==> config.mk <==
export PLATFORM = ihp-sg13g2
export DESIGN_NAME = shape_compute_engine
export DESIGN_NICKNAME = d
export VERILOG_FILES = /design/src/rtl/shape_compute_engine.sv
export SDC_FILE = /design/constraint.sdc
export NUM_CORES = 1
export LEC_CHECK = 0
export BUFFER_PORTS_ARGS = -buffer_cell sg13g2_buf_2
export CAP_MARGIN = 10
export CELL_PAD_IN_SITES_DETAIL_PLACEMENT = 1
export CELL_PAD_IN_SITES_GLOBAL_PLACEMENT = 1
export CORE_MARGIN = 22
export CORE_UTILIZATION = 49
export CTS_BUF_LIST = sg13g2_buf_4
export DETAILED_ROUTE_END_ITERATION = 6
export GPL_TIMING_DRIVEN = 0
export PLACE_DENSITY = 0.82
export SYNTH_ARGS = -nofsm -noshare
export SYNTH_HDL_FRONTEND = slang
export SYNTH_SLANG_ARGS = --single-unit
==> constraint.sdc <==
create_clock -name clk -period 3.5 [get_ports clk]
set_input_delay 0.35 -clock clk [delete_from_list [all_inputs] [get_ports clk]]
set_output_delay 0.35 -clock clk [all_outputs]
set_load 0.1 [all_outputs]
==> src/rtl/shape_compute_engine.sv <==
// Shape arithmetic engine: decodes a CTRL shape/operation command, computes perimeter, area or a
// shape predicate (multiplies via a serial shift-add unit) and returns it over valid/ready.
module shape_compute_engine #(
    parameter int DATA_W = 16,
    parameter int COEF_W = 11
) (
    input  logic              clk,
    input  logic              rst,
    input  logic              cmd_valid,
    output logic              cmd_ready,
    input  logic [2:0]        cmd_shape,
    input  logic [6:0]        cmd_operation,
    input  logic [DATA_W-1:0] cmd_a,
    input  logic [DATA_W-1:0] cmd_b,
    input  logic [DATA_W-1:0] cmd_c,
    output logic              res_valid,
    input  logic              res_ready,
    output logic [31:0]       res_data,
    output logic              res_error,
    output logic              res_overflow,
    output logic              busy
);

    localparam int ACC_W = 2 * DATA_W + COEF_W;
    localparam int CNT_W = $clog2(DATA_W);

    localparam logic [COEF_W-1:0] PI_Q8     = COEF_W'(804);
    localparam logic [COEF_W-1:0] TWO_PI_Q8 = COEF_W'(1608);

    localparam logic [2:0] SHAPE_CIRCLE    = 3'd1;
    localparam logic [2:0] SHAPE_RECTANGLE = 3'd2;
    localparam logic [2:0] SHAPE_TRIANGLE  = 3'd3;

    localparam logic [6:0] OP_PERIMETER      = 7'd1;
    localparam logic [6:0] OP_AREA           = 7'd2;
    localparam logic [6:0] OP_IS_SQUARE      = 7'd3;
    localparam logic [6:0] OP_IS_EQUILATERAL = 7'd4;
    localparam logic [6:0] OP_IS_ISOSCELES   = 7'd5;

    localparam logic [CNT_W-1:0] MUL1_LAST = CNT_W'(DATA_W - 1);
    localparam logic [CNT_W-1:0] MUL2_LAST = CNT_W'(COEF_W - 1);

    typedef enum logic [1:0] {IDLE, MUL1, MUL2, DONE} state_t;

    state_t             state, state_nx;
    logic [CNT_W-1:0]   cnt;
    logic               circ_q, circ_area_q;
    logic [ACC_W-1:0]   acc, mcand, acc_next;
    logic [DATA_W-1:0]  mplier;

    logic               dec_err, dec_mul, dec_circ, dec_circ_area;
    logic [31:0]        dec_data;
    logic [DATA_W-1:0]  dec_mcand, dec_mplier;

    // Drop the Q.8 fraction; anything left above bit 31 saturates.
    function automatic logic [32:0] scale_sat(input logic [ACC_W-1:0] prod);
        logic [ACC_W-1:0] sh;
        sh = prod >> 8;
        if (|sh[ACC_W-1:32])
            scale_sat = {1'b1, 32'hFFFF_FFFF};
        else
            scale_sat = {1'b0, sh[31:0]};
    endfunction

    // Command decode: single-pass results, error detection and multiplier operand selection.
    always_comb begin
        dec_err       = 1'b0;
        dec_mul       = 1'b0;
        dec_circ      = 1'b0;
        dec_circ_area = 1'b0;
        dec_data      = '0;
        dec_mcand     = '0;
        dec_mplier    = '0;
        case (cmd_shape)
            SHAPE_CIRCLE: begin
                dec_err = (cmd_a == '0);
                case (cmd_operation)
                    OP_PERIMETER: begin
                        dec_mul    = 1'b1;
                        dec_circ   = 1'b1;
                        dec_mcand  = DATA_W'(TWO_PI_Q8);
                        dec_mplier = cmd_a;
                    end
                    OP_AREA: begin
                        dec_mul       = 1'b1;
                        dec_circ      = 1'b1;
                        dec_circ_area = 1'b1;
                        dec_mcand     = cmd_a;
                        dec_mplier    = cmd_a;
                    end
                    default: dec_err = 1'b1;
                endcase
            end
            SHAPE_RECTANGLE: begin
                dec_err = (cmd_a == '0) || (cmd_b == '0);
                case (cmd_operation)
                    OP_PERIMETER: dec_data = (32'(cmd_a) + 32'(cmd_b)) << 1;
                    OP_AREA: begin
                        dec_mul    = 1'b1;
                        dec_mcand  = cmd_a;
                        dec_mplier = cmd_b;
                    end
                    OP_IS_SQUARE: dec_data = {31'b0, cmd_a == cmd_b};
                    default:      dec_err  = 1'b1;
                endcase
            end
            SHAPE_TRIANGLE: begin
                dec_err = (cmd_a == '0) || (cmd_b == '0) || (cmd_c == '0);
                case (cmd_operation)
                    OP_PERIMETER:      dec_data = 32'(cmd_a) + 32'(cmd_b) + 32'(cmd_c);
                    OP_IS_EQUILATERAL: dec_data = {31'b0, (cmd_a == cmd_b) && (cmd_b == cmd_c)};
                    OP_IS_ISOSCELES:   dec_data = {31'b0, (cmd_a == cmd_b) || (cmd_b == cmd_c) ||
                                                          (cmd_a == cmd_c)};
                    default:           dec_err  = 1'b1;
                endcase
            end
            default: dec_err = 1'b1;
        endcase
        if (dec_err) begin
            dec_mul       = 1'b0;
            dec_circ      = 1'b0;
            dec_circ_area = 1'b0;
            dec_data      = '0;
        end
    end

    assign acc_next = acc + (mplier[0] ? mcand : '0);

    always_comb begin
        state_nx = state;
        case (state)
            IDLE: if (cmd_valid) state_nx = dec_mul ? MUL1 : DONE;
            MUL1: if (cnt == MUL1_LAST) state_nx = circ_area_q ? MUL2 : DONE;
            MUL2: if (cnt == MUL2_LAST) state_nx = DONE;
            DONE: if (res_ready) state_nx = IDLE;
            default: state_nx = IDLE;
        endcase
    end

    assign cmd_ready = (state == IDLE);
    assign busy      = (state != IDLE);
    assign res_valid = (state == DONE);

    always_ff @(posedge clk or posedge rst) begin
        if (rst) begin
            state        <= IDLE;
            cnt          <= '0;
            circ_q       <= 1'b0;
            circ_area_q  <= 1'b0;
            res_data     <= '0;
            res_error    <= 1'b0;
            res_overflow <= 1'b0;
        end else begin
            state <= state_nx;
            case (state)
                IDLE: begin
                    if (cmd_valid) begin
                        cnt         <= '0;
                        circ_q      <= dec_circ;
                        circ_area_q <= dec_circ_area;
                        if (!dec_mul) begin
                            res_data     <= dec_data;
                            res_error    <= dec_err;
                            res_overflow <= 1'b0;
                        end
                    end
                end
                MUL1: begin
                    cnt <= (cnt == MUL1_LAST) ? '0 : cnt + 1'b1;
                    if (cnt == MUL1_LAST && !circ_area_q) begin
                        res_error <= 1'b0;
                        if (circ_q) begin
                            {res_overflow, res_data} <= scale_sat(acc_next);
                        end else begin
                            res_overflow <= 1'b0;
                            res_data     <= acc_next[31:0];
                        end
                    end
                end
                MUL2: begin
                    cnt <= cnt + 1'b1;
                    if (cnt == MUL2_LAST) begin
                        res_error                <= 1'b0;
                        {res_overflow, res_data} <= scale_sat(acc_next);
                    end
                end
                default: ;
            endcase
        end
    end

    // Serial multiplier: one multiplier bit per cycle, LSB first; second pass multiplies by pi.
    always_ff @(posedge clk) begin
        case (state)
            IDLE: begin
                if (cmd_valid) begin
                    acc    <= '0;
                    mcand  <= ACC_W'(dec_mcand);
                    mplier <= dec_mplier;
                end
            end
            MUL1: begin
                if (cnt == MUL1_LAST && circ_area_q) begin
                    acc    <= '0;
                    mcand  <= ACC_W'(acc_next[2*DATA_W-1:0]);
                    mplier <= DATA_W'(PI_Q8);
                end else begin
                    acc    <= acc_next;
                    mcand  <= mcand << 1;
                    mplier <= mplier >> 1;
                end
            end
            MUL2: begin
                acc    <= acc_next;
                mcand  <= mcand << 1;
                mplier <= mplier >> 1;
            end
            default: ;
        endcase
    end

endmodule

==> flow_metrics.py, run 1 <==
metrics = {
    "synthesis": {
        "synth_flop_cell": "dfrbpq_1",
        "synth.top_cell.area_share_pct": 26.6,
        "netlist_area_sq_um": 26500,
        "yosysSeqAreaShare_pct": 26.6,
        "syn_inst": 2168,
        "synth-simple-area-share_pct": 26.3,
        "synth_area_leader_cell": "dfrbpq_1",
        "synth_cell_type_count": 41,
        "synth_seq_cells": 144,
        "synthTopCellsByArea": "dfrbpq_1 (27%), o21ai_1 (8.4%), buf_1 (6.5%), a22oi_1 (6.2%), nand2_1 (5.8%)",
        "synth_compound_area_share_pct": 24.4,
        "synth_warnings": 1,
        "synth_comb_area_leader": "simple AND/OR/NAND/NOR gates",
        "synth.area.mux_share_pct": 0.691,
        "synth_xor_area_share_pct": 9.75,
        "avgSynthCellArea_sq_um": 12.2,
    },
    "timing": {
        "holdWs_ns": 0.229,
        "drv_slew": 0,
        "max-slew-margin-rel_pct": 82.9,
        "finalCriticalPeriod_ns": 3.36,
        "rsz0062_at_grt": "false",
        "clock_skew_ns": 0.0205,
        "tightest_slew_ns": 0.429,
        "period_share_pct": 95.9,
        "drv_fanout": 1,
        "setup_viol": 0,
        "hold_violations": 0,
        "max_freq_mhz": 298,
    },
    "grt": {
        "grt_max_degree": 17,
        "grt-ovfl-total": 0,
        "track_usage_pct": 14.6,
        "antenna_found_initial": 0,
        "grt_pass1_wl_mm": 128,
        "grt_pass1_vias": 16900,
    },
    "place": {
        "globalplace.congestion": 0.528,
        "dpl_cell_area_sq_um": 28900,
        "placed_cells": 2489,
        "place_hpwl_mm": 70.4,
        "portBuffers": 56,
    },
    "route": {
        "vias": 17600,
        "wire_per_inst_um": 33.7,
        "viasPerCell": 6.82,
        "drcViolationCount": 0,
        "first_pass_iters": 5,
        "ant_nets": 0,
        "wl_mm": 86.8,
        "drtIter0Drc": 1332,
    },
    "floorplanning": {
        "start_util_pct": 49.5,
        "die_w_um": 277,
        "die_area_sq_um": 76500,
        "fp.dieH_um": 277,
        "io_pins": 99,
        "rows": 61,
        "core_area_sq_um": 53600,
        "well_tap_count": 0,
    },
    "clock_tree": {
        "cts-htree-levels": 5,
        "cts_hold_buf": 0,
        "cts_root_buf": "buf_4",
        "cts_tree": "built",
        "insertion_delay_ns": 0.42,
        "cts_sinks": 144,
        "path_clk_slew_ns": 0.05,
        "clockBufferDepth": 3,
        "cts_buffers": 49,
    },
    "pwr": {
        "power.leakage_uw": 1.31,
        "p_total_uw": 8630,
        "power_density_nw_per_um2": 287,
        "peakVddDrop_uv": 17800,
    },
    "finish": {
        "fillers": 4100,
        "diodes": 0,
        "fin_util_pct": 56.2,
        "fin_area_sq_um": 30100,
        "fin_nets": 2622,
        "drive_gt1_share_pct": 8.59,
        "instances_no_fill": 2574,
        "areaGrowthSynthToFinish_pct": 13.6,
    },
    "worst_setup_path": {
        "path_cells": "buf_4, buf_4, buf_4, buf_8, buf_8, buf_4, buf_8, buf_2, buf_4, buf_2, buf_4, buf_4, buf_8, buf_2, buf_4, buf_2, buf_4, buf_4, buf_4, nand2_1, xnor2_1, xnor2_1, a221oi_1, o21ai_1",
        "critical_path_buf_inv_count": 19,
        "cpPeakStageDelay_ns": 0.29,
        "start_kind": "flip-flop",
        "arrival_ns": 3.65,
        "critPathMostFrequentCell": "buf_4",
        "critPathKind": "reg2reg",
        "crit_fanout": 8,
        "crit_family": "buffers and inverters",
        "endpoint_kind": "flip-flop",
        "critPathSlowestCell": "a221oi_1",
        "required_ns": 3.79,
    },
    "run_status": {
        "violations": "fanout limit",
        "status": "complete, but fails checks",
    },
    "hold_path": {
        "min_path_type": "in2reg",
    },
    "run": {
        "cap_violations": 0,
    },
}
-- layer usage --
layer | global-route usage, % | vias up | wire [um]
Metal1 | - | 8254 | -
Metal2 | 37.8 | 8440 | 43500
Metal4 | 1.53 | 10 | 7710
Metal5 | 0 | - | 60
Metal3 | 21.1 | 863 | 35600
-- stage by stage --
stage | worst slack, ns | TNS, ns
global placement | 0.180 | 0
finish | 0.144 | 0
CTS | 0.0134 | 0
global route | 0.0151 | 0
floorplan | 0.762 | 0
detailed placement | -1.65 | -108.29
-- worst reg2reg max path, stage delays in order, from the launching register on --
cell	delay (ns)
dfrbpq_1	0.19
buf_4	0.14
buf_4	0.13
buf_4	0.14
buf_8	0.11
buf_8	0.10
buf_4	0.12
buf_8	0.10
buf_2	0.10
buf_4	0.13
buf_2	0.10
buf_4	0.12
buf_4	0.13
buf_8	0.10
buf_2	0.10
buf_4	0.14
buf_2	0.12
buf_4	0.14
buf_4	0.13
buf_4	0.14
nand2_1	0.08
xnor2_1	0.13
xnor2_1	0.14
a221oi_1	0.29
o21ai_1	0.10
-- sequential cells by signal (all words and copies together), names as in the netlist --
register / count
state: 2
res_overflow: 1
res_data: 32
circ_q: 1
acc: 43
mcand: 43
res_error: 1
cnt: 4
mplier: 16
circ_area_q: 1
-- area by class of cell --
cell class                 instances  area (sq um)  share of cell area, %
tie                              102           740                   2.46
sequential                       144          7050                   23.4
timing repair buffer             240          1990                   6.61
buffer                           306          2650                   8.81
clock inverter                    16          87.1                  0.289
clock buffer                      49           711                   2.36
multi-input combinational       1598         16200                   53.9
inverter                         119           650                   2.16
-- layout by cell type, fill, tap and decap left out, types with 63 or more instances in the layout --
master and n:
a221oi_1 63, xor2_1 92, dfrbpq_1 144, buf_4 75, nand2_1 212, tiehi 102
buf_2 105, xnor2_1 86, inv_1 134, nor2_1 139, a22oi_1 152, buf_1 398
o21ai_1 244, a21oi_1 123
-- power by group --
group / switching [uW] / internal [uW]
sequential: 122 / 2840
clock: 510 / 526
combinational: 3280 / 1350
total: 3910 / 4720
-- cell families (layout without fill, tap and decap cells) --
family	after synthesis	in the layout
and+or+nand+nor	785	785
AOI/OAI and AO/OA	626	626
buffers and inverters	425	730
xor gates and xnor gates	178	178
DFF	144	144
muxes	9	9
other	1	102
-- repair_timing --
| item | in CTS | in global routing |
|---|---|---|
| setup buffers | 14 | 6 |
| gates resized for setup | 30 | 10 |
| setup endpoints to repair | 97 | 39 |
| pin swaps | 9 | 5 |
| gates cloned | 0 | 0 |
-- synthesized netlist by cell type (11+ instances only) --
master / count
nor2b_1: 52
dfrbpq_1: 144
xor2_1: 92
nand2b_1: 32
a21oi_1: 124
nand2_1: 212
and4_1: 11
a221oi_1: 63
buf_4: 12
buf_8: 11
or3_1: 11
a22oi_1: 152
nor3_1: 54
nand3_1: 62
a21o_1: 38
nor2_1: 139
o21ai_1: 244
or2_1: 34
nor4_1: 38
inv_1: 118
xnor2_1: 86
and3_1: 21
buf_2: 46
and2_1: 61
nand4_1: 34
buf_1: 236
-- final timing paths --
kind / start / endpoint / slack, ns / cells past startpoint
setup / recovery: mplier[0] / res_data[31] / 0.14 / 24
hold / removal: res_ready / state[0] / 0.23 / 4
setup reg to reg: mplier[0] / res_data[31] / 0.14 / 24
hold reg to reg: res_data[23] / res_data[23] / 0.28 / 2
max in group asynchronous: rst / res_data[9] / 1.91 / 6
min in group asynchronous: rst / res_data[22] / 0.46 / 2
Power figures use the tool's default switching activity.
==> run 2, diff against run 1 <==
CELL_PAD_IN_SITES_DETAIL_PLACEMENT = 0   (was 1)
==> flow_metrics.py, run 2 (synthesis results as in run 1) <==
metrics = {
    "worst_setup_path": {
        "reg2reg_from": "mplier[0]",
        "critical_path_buf_inv_count": 19,
        "endpoint_kind": "flip-flop",
        "crit_fanout": 8,
        "reg2reg_to": "res_data[30]",
        "critPathKind": "reg2reg",
        "required_ns": 3.78,
        "arrival_ns": 3.62,
        "critPathSlowestCell": "a221oi_1",
        "crit_start": "mplier[0]",
        "start_kind": "flip-flop",
        "cpPeakStageDelay_ns": 0.29,
        "crit_family": "buffers and inverters",
        "critPathMostFrequentCell": "buf_4",
        "path_cells": "buf_4, buf_2, buf_4, buf_4, buf_8, buf_4, buf_8, buf_2, buf_4, buf_2, buf_4, buf_4, buf_4, buf_2, buf_4, buf_2, buf_4, buf_2, buf_4, a22oi_1, xnor2_1, a221oi_1, o21ai_1",
        "reg2reg_depth": 23,
        "r2r_slack_ns": 0.16,
    },
    "place": {
        "globalplace.congestion": 0.528,
        "dpl_cell_area_sq_um": 28900,
        "portBuffers": 56,
        "place_hpwl_mm": 64.7,
        "placed_cells": 2489,
    },
    "route": {
        "drcViolationCount": 0,
        "wl_mm": 79.0,
        "ant_nets": 0,
        "viasPerCell": 6.64,
        "wl_metal3_mm": 33.9,
        "dr_wl_metal4_mm": 7.06,
        "drtIter0Drc": 1297,
        "wire_per_inst_um": 30.7,
        "first_pass_iters": 5,
        "vias": 17100,
        "drt-metal2-wl_mm": 38.0,
    },
    "finish": {
        "final_cell_mix": "buf_1 (397), o21ai_1 (244), nand2_1 (212)",
        "fin_area_sq_um": 30100,
        "multi_input_area_sq_um": 16200,
        "areaGrowthSynthToFinish_pct": 13.5,
        "diodes": 0,
        "fin_nets": 2621,
        "instances_no_fill": 2573,
        "fillers": 3297,
        "top_regs": "acc (43), mcand (43), res_data (32)",
        "seq_area_sq_um": 7050,
        "drive_gt1_share_pct": 8.51,
        "final_common_cell": "buf_1",
    },
    "floorplanning": {
        "well_tap_count": 0,
        "fp.dieH_um": 277,
        "die_area_sq_um": 76500,
        "io_pins": 99,
        "start_util_pct": 49.5,
        "die_w_um": 277,
        "core_area_sq_um": 53600,
        "rows": 61,
    },
    "grt": {
        "track_usage_pct": 13.4,
        "antenna_found_initial": 0,
        "grt_max_degree": 17,
        "grt-ovfl-total": 0,
        "grt_pass1_vias": 16400,
        "grt_pass1_wl_mm": 118,
    },
    "hold_path": {
        "hold_path_startpoint": "res_ready",
        "min_path_cells": 4,
        "min_to": "state[1]",
        "min_path_type": "in2reg",
    },
    "timing": {
        "rsz0062_at_grt": "false",
        "finalCriticalPeriod_ns": 3.34,
        "setup-tns-final_ns": 0,
        "tightest_slew_ns": 0.409,
        "hold_violations": 0,
        "max-slew-margin-rel_pct": 83.7,
        "holdWs_ns": 0.232,
        "setup_viol": 0,
        "period_share_pct": 95.6,
        "max_freq_mhz": 299,
        "clock_skew_ns": 0.0157,
        "drv_fanout": 1,
        "drv_slew": 0,
    },
    "clock_tree": {
        "insertion_delay_ns": 0.41,
        "clockBufferDepth": 3,
        "cts-htree-levels": 5,
        "cts_sinks": 144,
        "cts_tree": "built",
        "cts_buffers": 49,
        "path_clk_slew_ns": 0.04,
        "cts_hold_buf": 0,
        "cts_root_buf": "buf_4",
    },
    "pwr": {
        "p_total_uw": 8510,
        "power_density_nw_per_um2": 283,
        "power.leakage_uw": 1.55,
        "peakVddDrop_uv": 8080,
    },
    "run": {
        "cap_violations": 0,
    },
    "run_status": {
        "violations": "fanout limit",
        "status": "complete, but fails checks",
    },
}
run 2: changes by cell type in the layout (fill, tap and decap cells not counted), sizes merged:
| cell | change |
|---|---|
| buf | -1 |
run 2: through the flow:
step           setup slack [ns]  util, %
6_report                  0.155     56.2
3_5_place_dp              -1.53     54.0
5_1_grt                 0.00559     56.2
4_1_cts                  0.0222     56.0
2_1_floorplan             0.762        -
3_3_place_gp              0.180     51.8
run 2: layout make-up:
class	instances	share of cell area (%)
flip-flops and latches	144	23.4
clock inverters	16	0.289
clock buffers	49	2.36
multi-input cells	1598	53.9
plain buffers	306	8.77
repair buffers	239	6.66
tie cells	102	2.46
inverters	119	2.16
run 2: timing repair:
action | 4_1_cts | 5_1_grt
pin swaps | 8 | 4
setup buffers | 14 | 5
resized for setup | 26 | 11
endpoints found under the setup margin | 97 | 41
run 2: per-layer routing:
metal   vias to the layer above  share of wire, %  GRT usage [%]
Metal5                        -              0.12              0
Metal4                       13               8.9           1.18
Metal3                      896                43           20.5
Metal2                     7915                48           33.3
Metal1                     8252                 -              -
run 2: worst register-to-register path, stage by stage, from the launching register on:
cell      delay (ns)
dfrbpq_1        0.18
buf_4           0.13
buf_2           0.13
buf_4           0.14
buf_4           0.15
buf_8           0.11
buf_4           0.12
buf_8           0.10
buf_2           0.10
buf_4           0.13
buf_2           0.10
buf_4           0.13
buf_4           0.13
buf_4           0.14
buf_2           0.12
buf_4           0.14
buf_2           0.12
buf_4           0.13
buf_2           0.12
buf_4           0.15
a22oi_1         0.11
xnor2_1         0.17
a221oi_1        0.29
o21ai_1         0.09
run 2: worst max path at each step:
stage                         endpoint  slack (ns)  cells after the start
final                     res_data[30]        0.16                     23
after global routing      res_data[31]       0.006                     21
after CTS                 res_data[19]        0.02                     26
after detailed placement  res_data[31]       -1.53                     24
after global placement    res_data[30]        0.18                     14
after floorplan           res_data[16]        0.76                     23
run 2: where the power goes:
group | internal [uW] | switching, uW
Sequential | 2840 | 115
Combinational | 1350 | 3170
Clock | 526 | 502
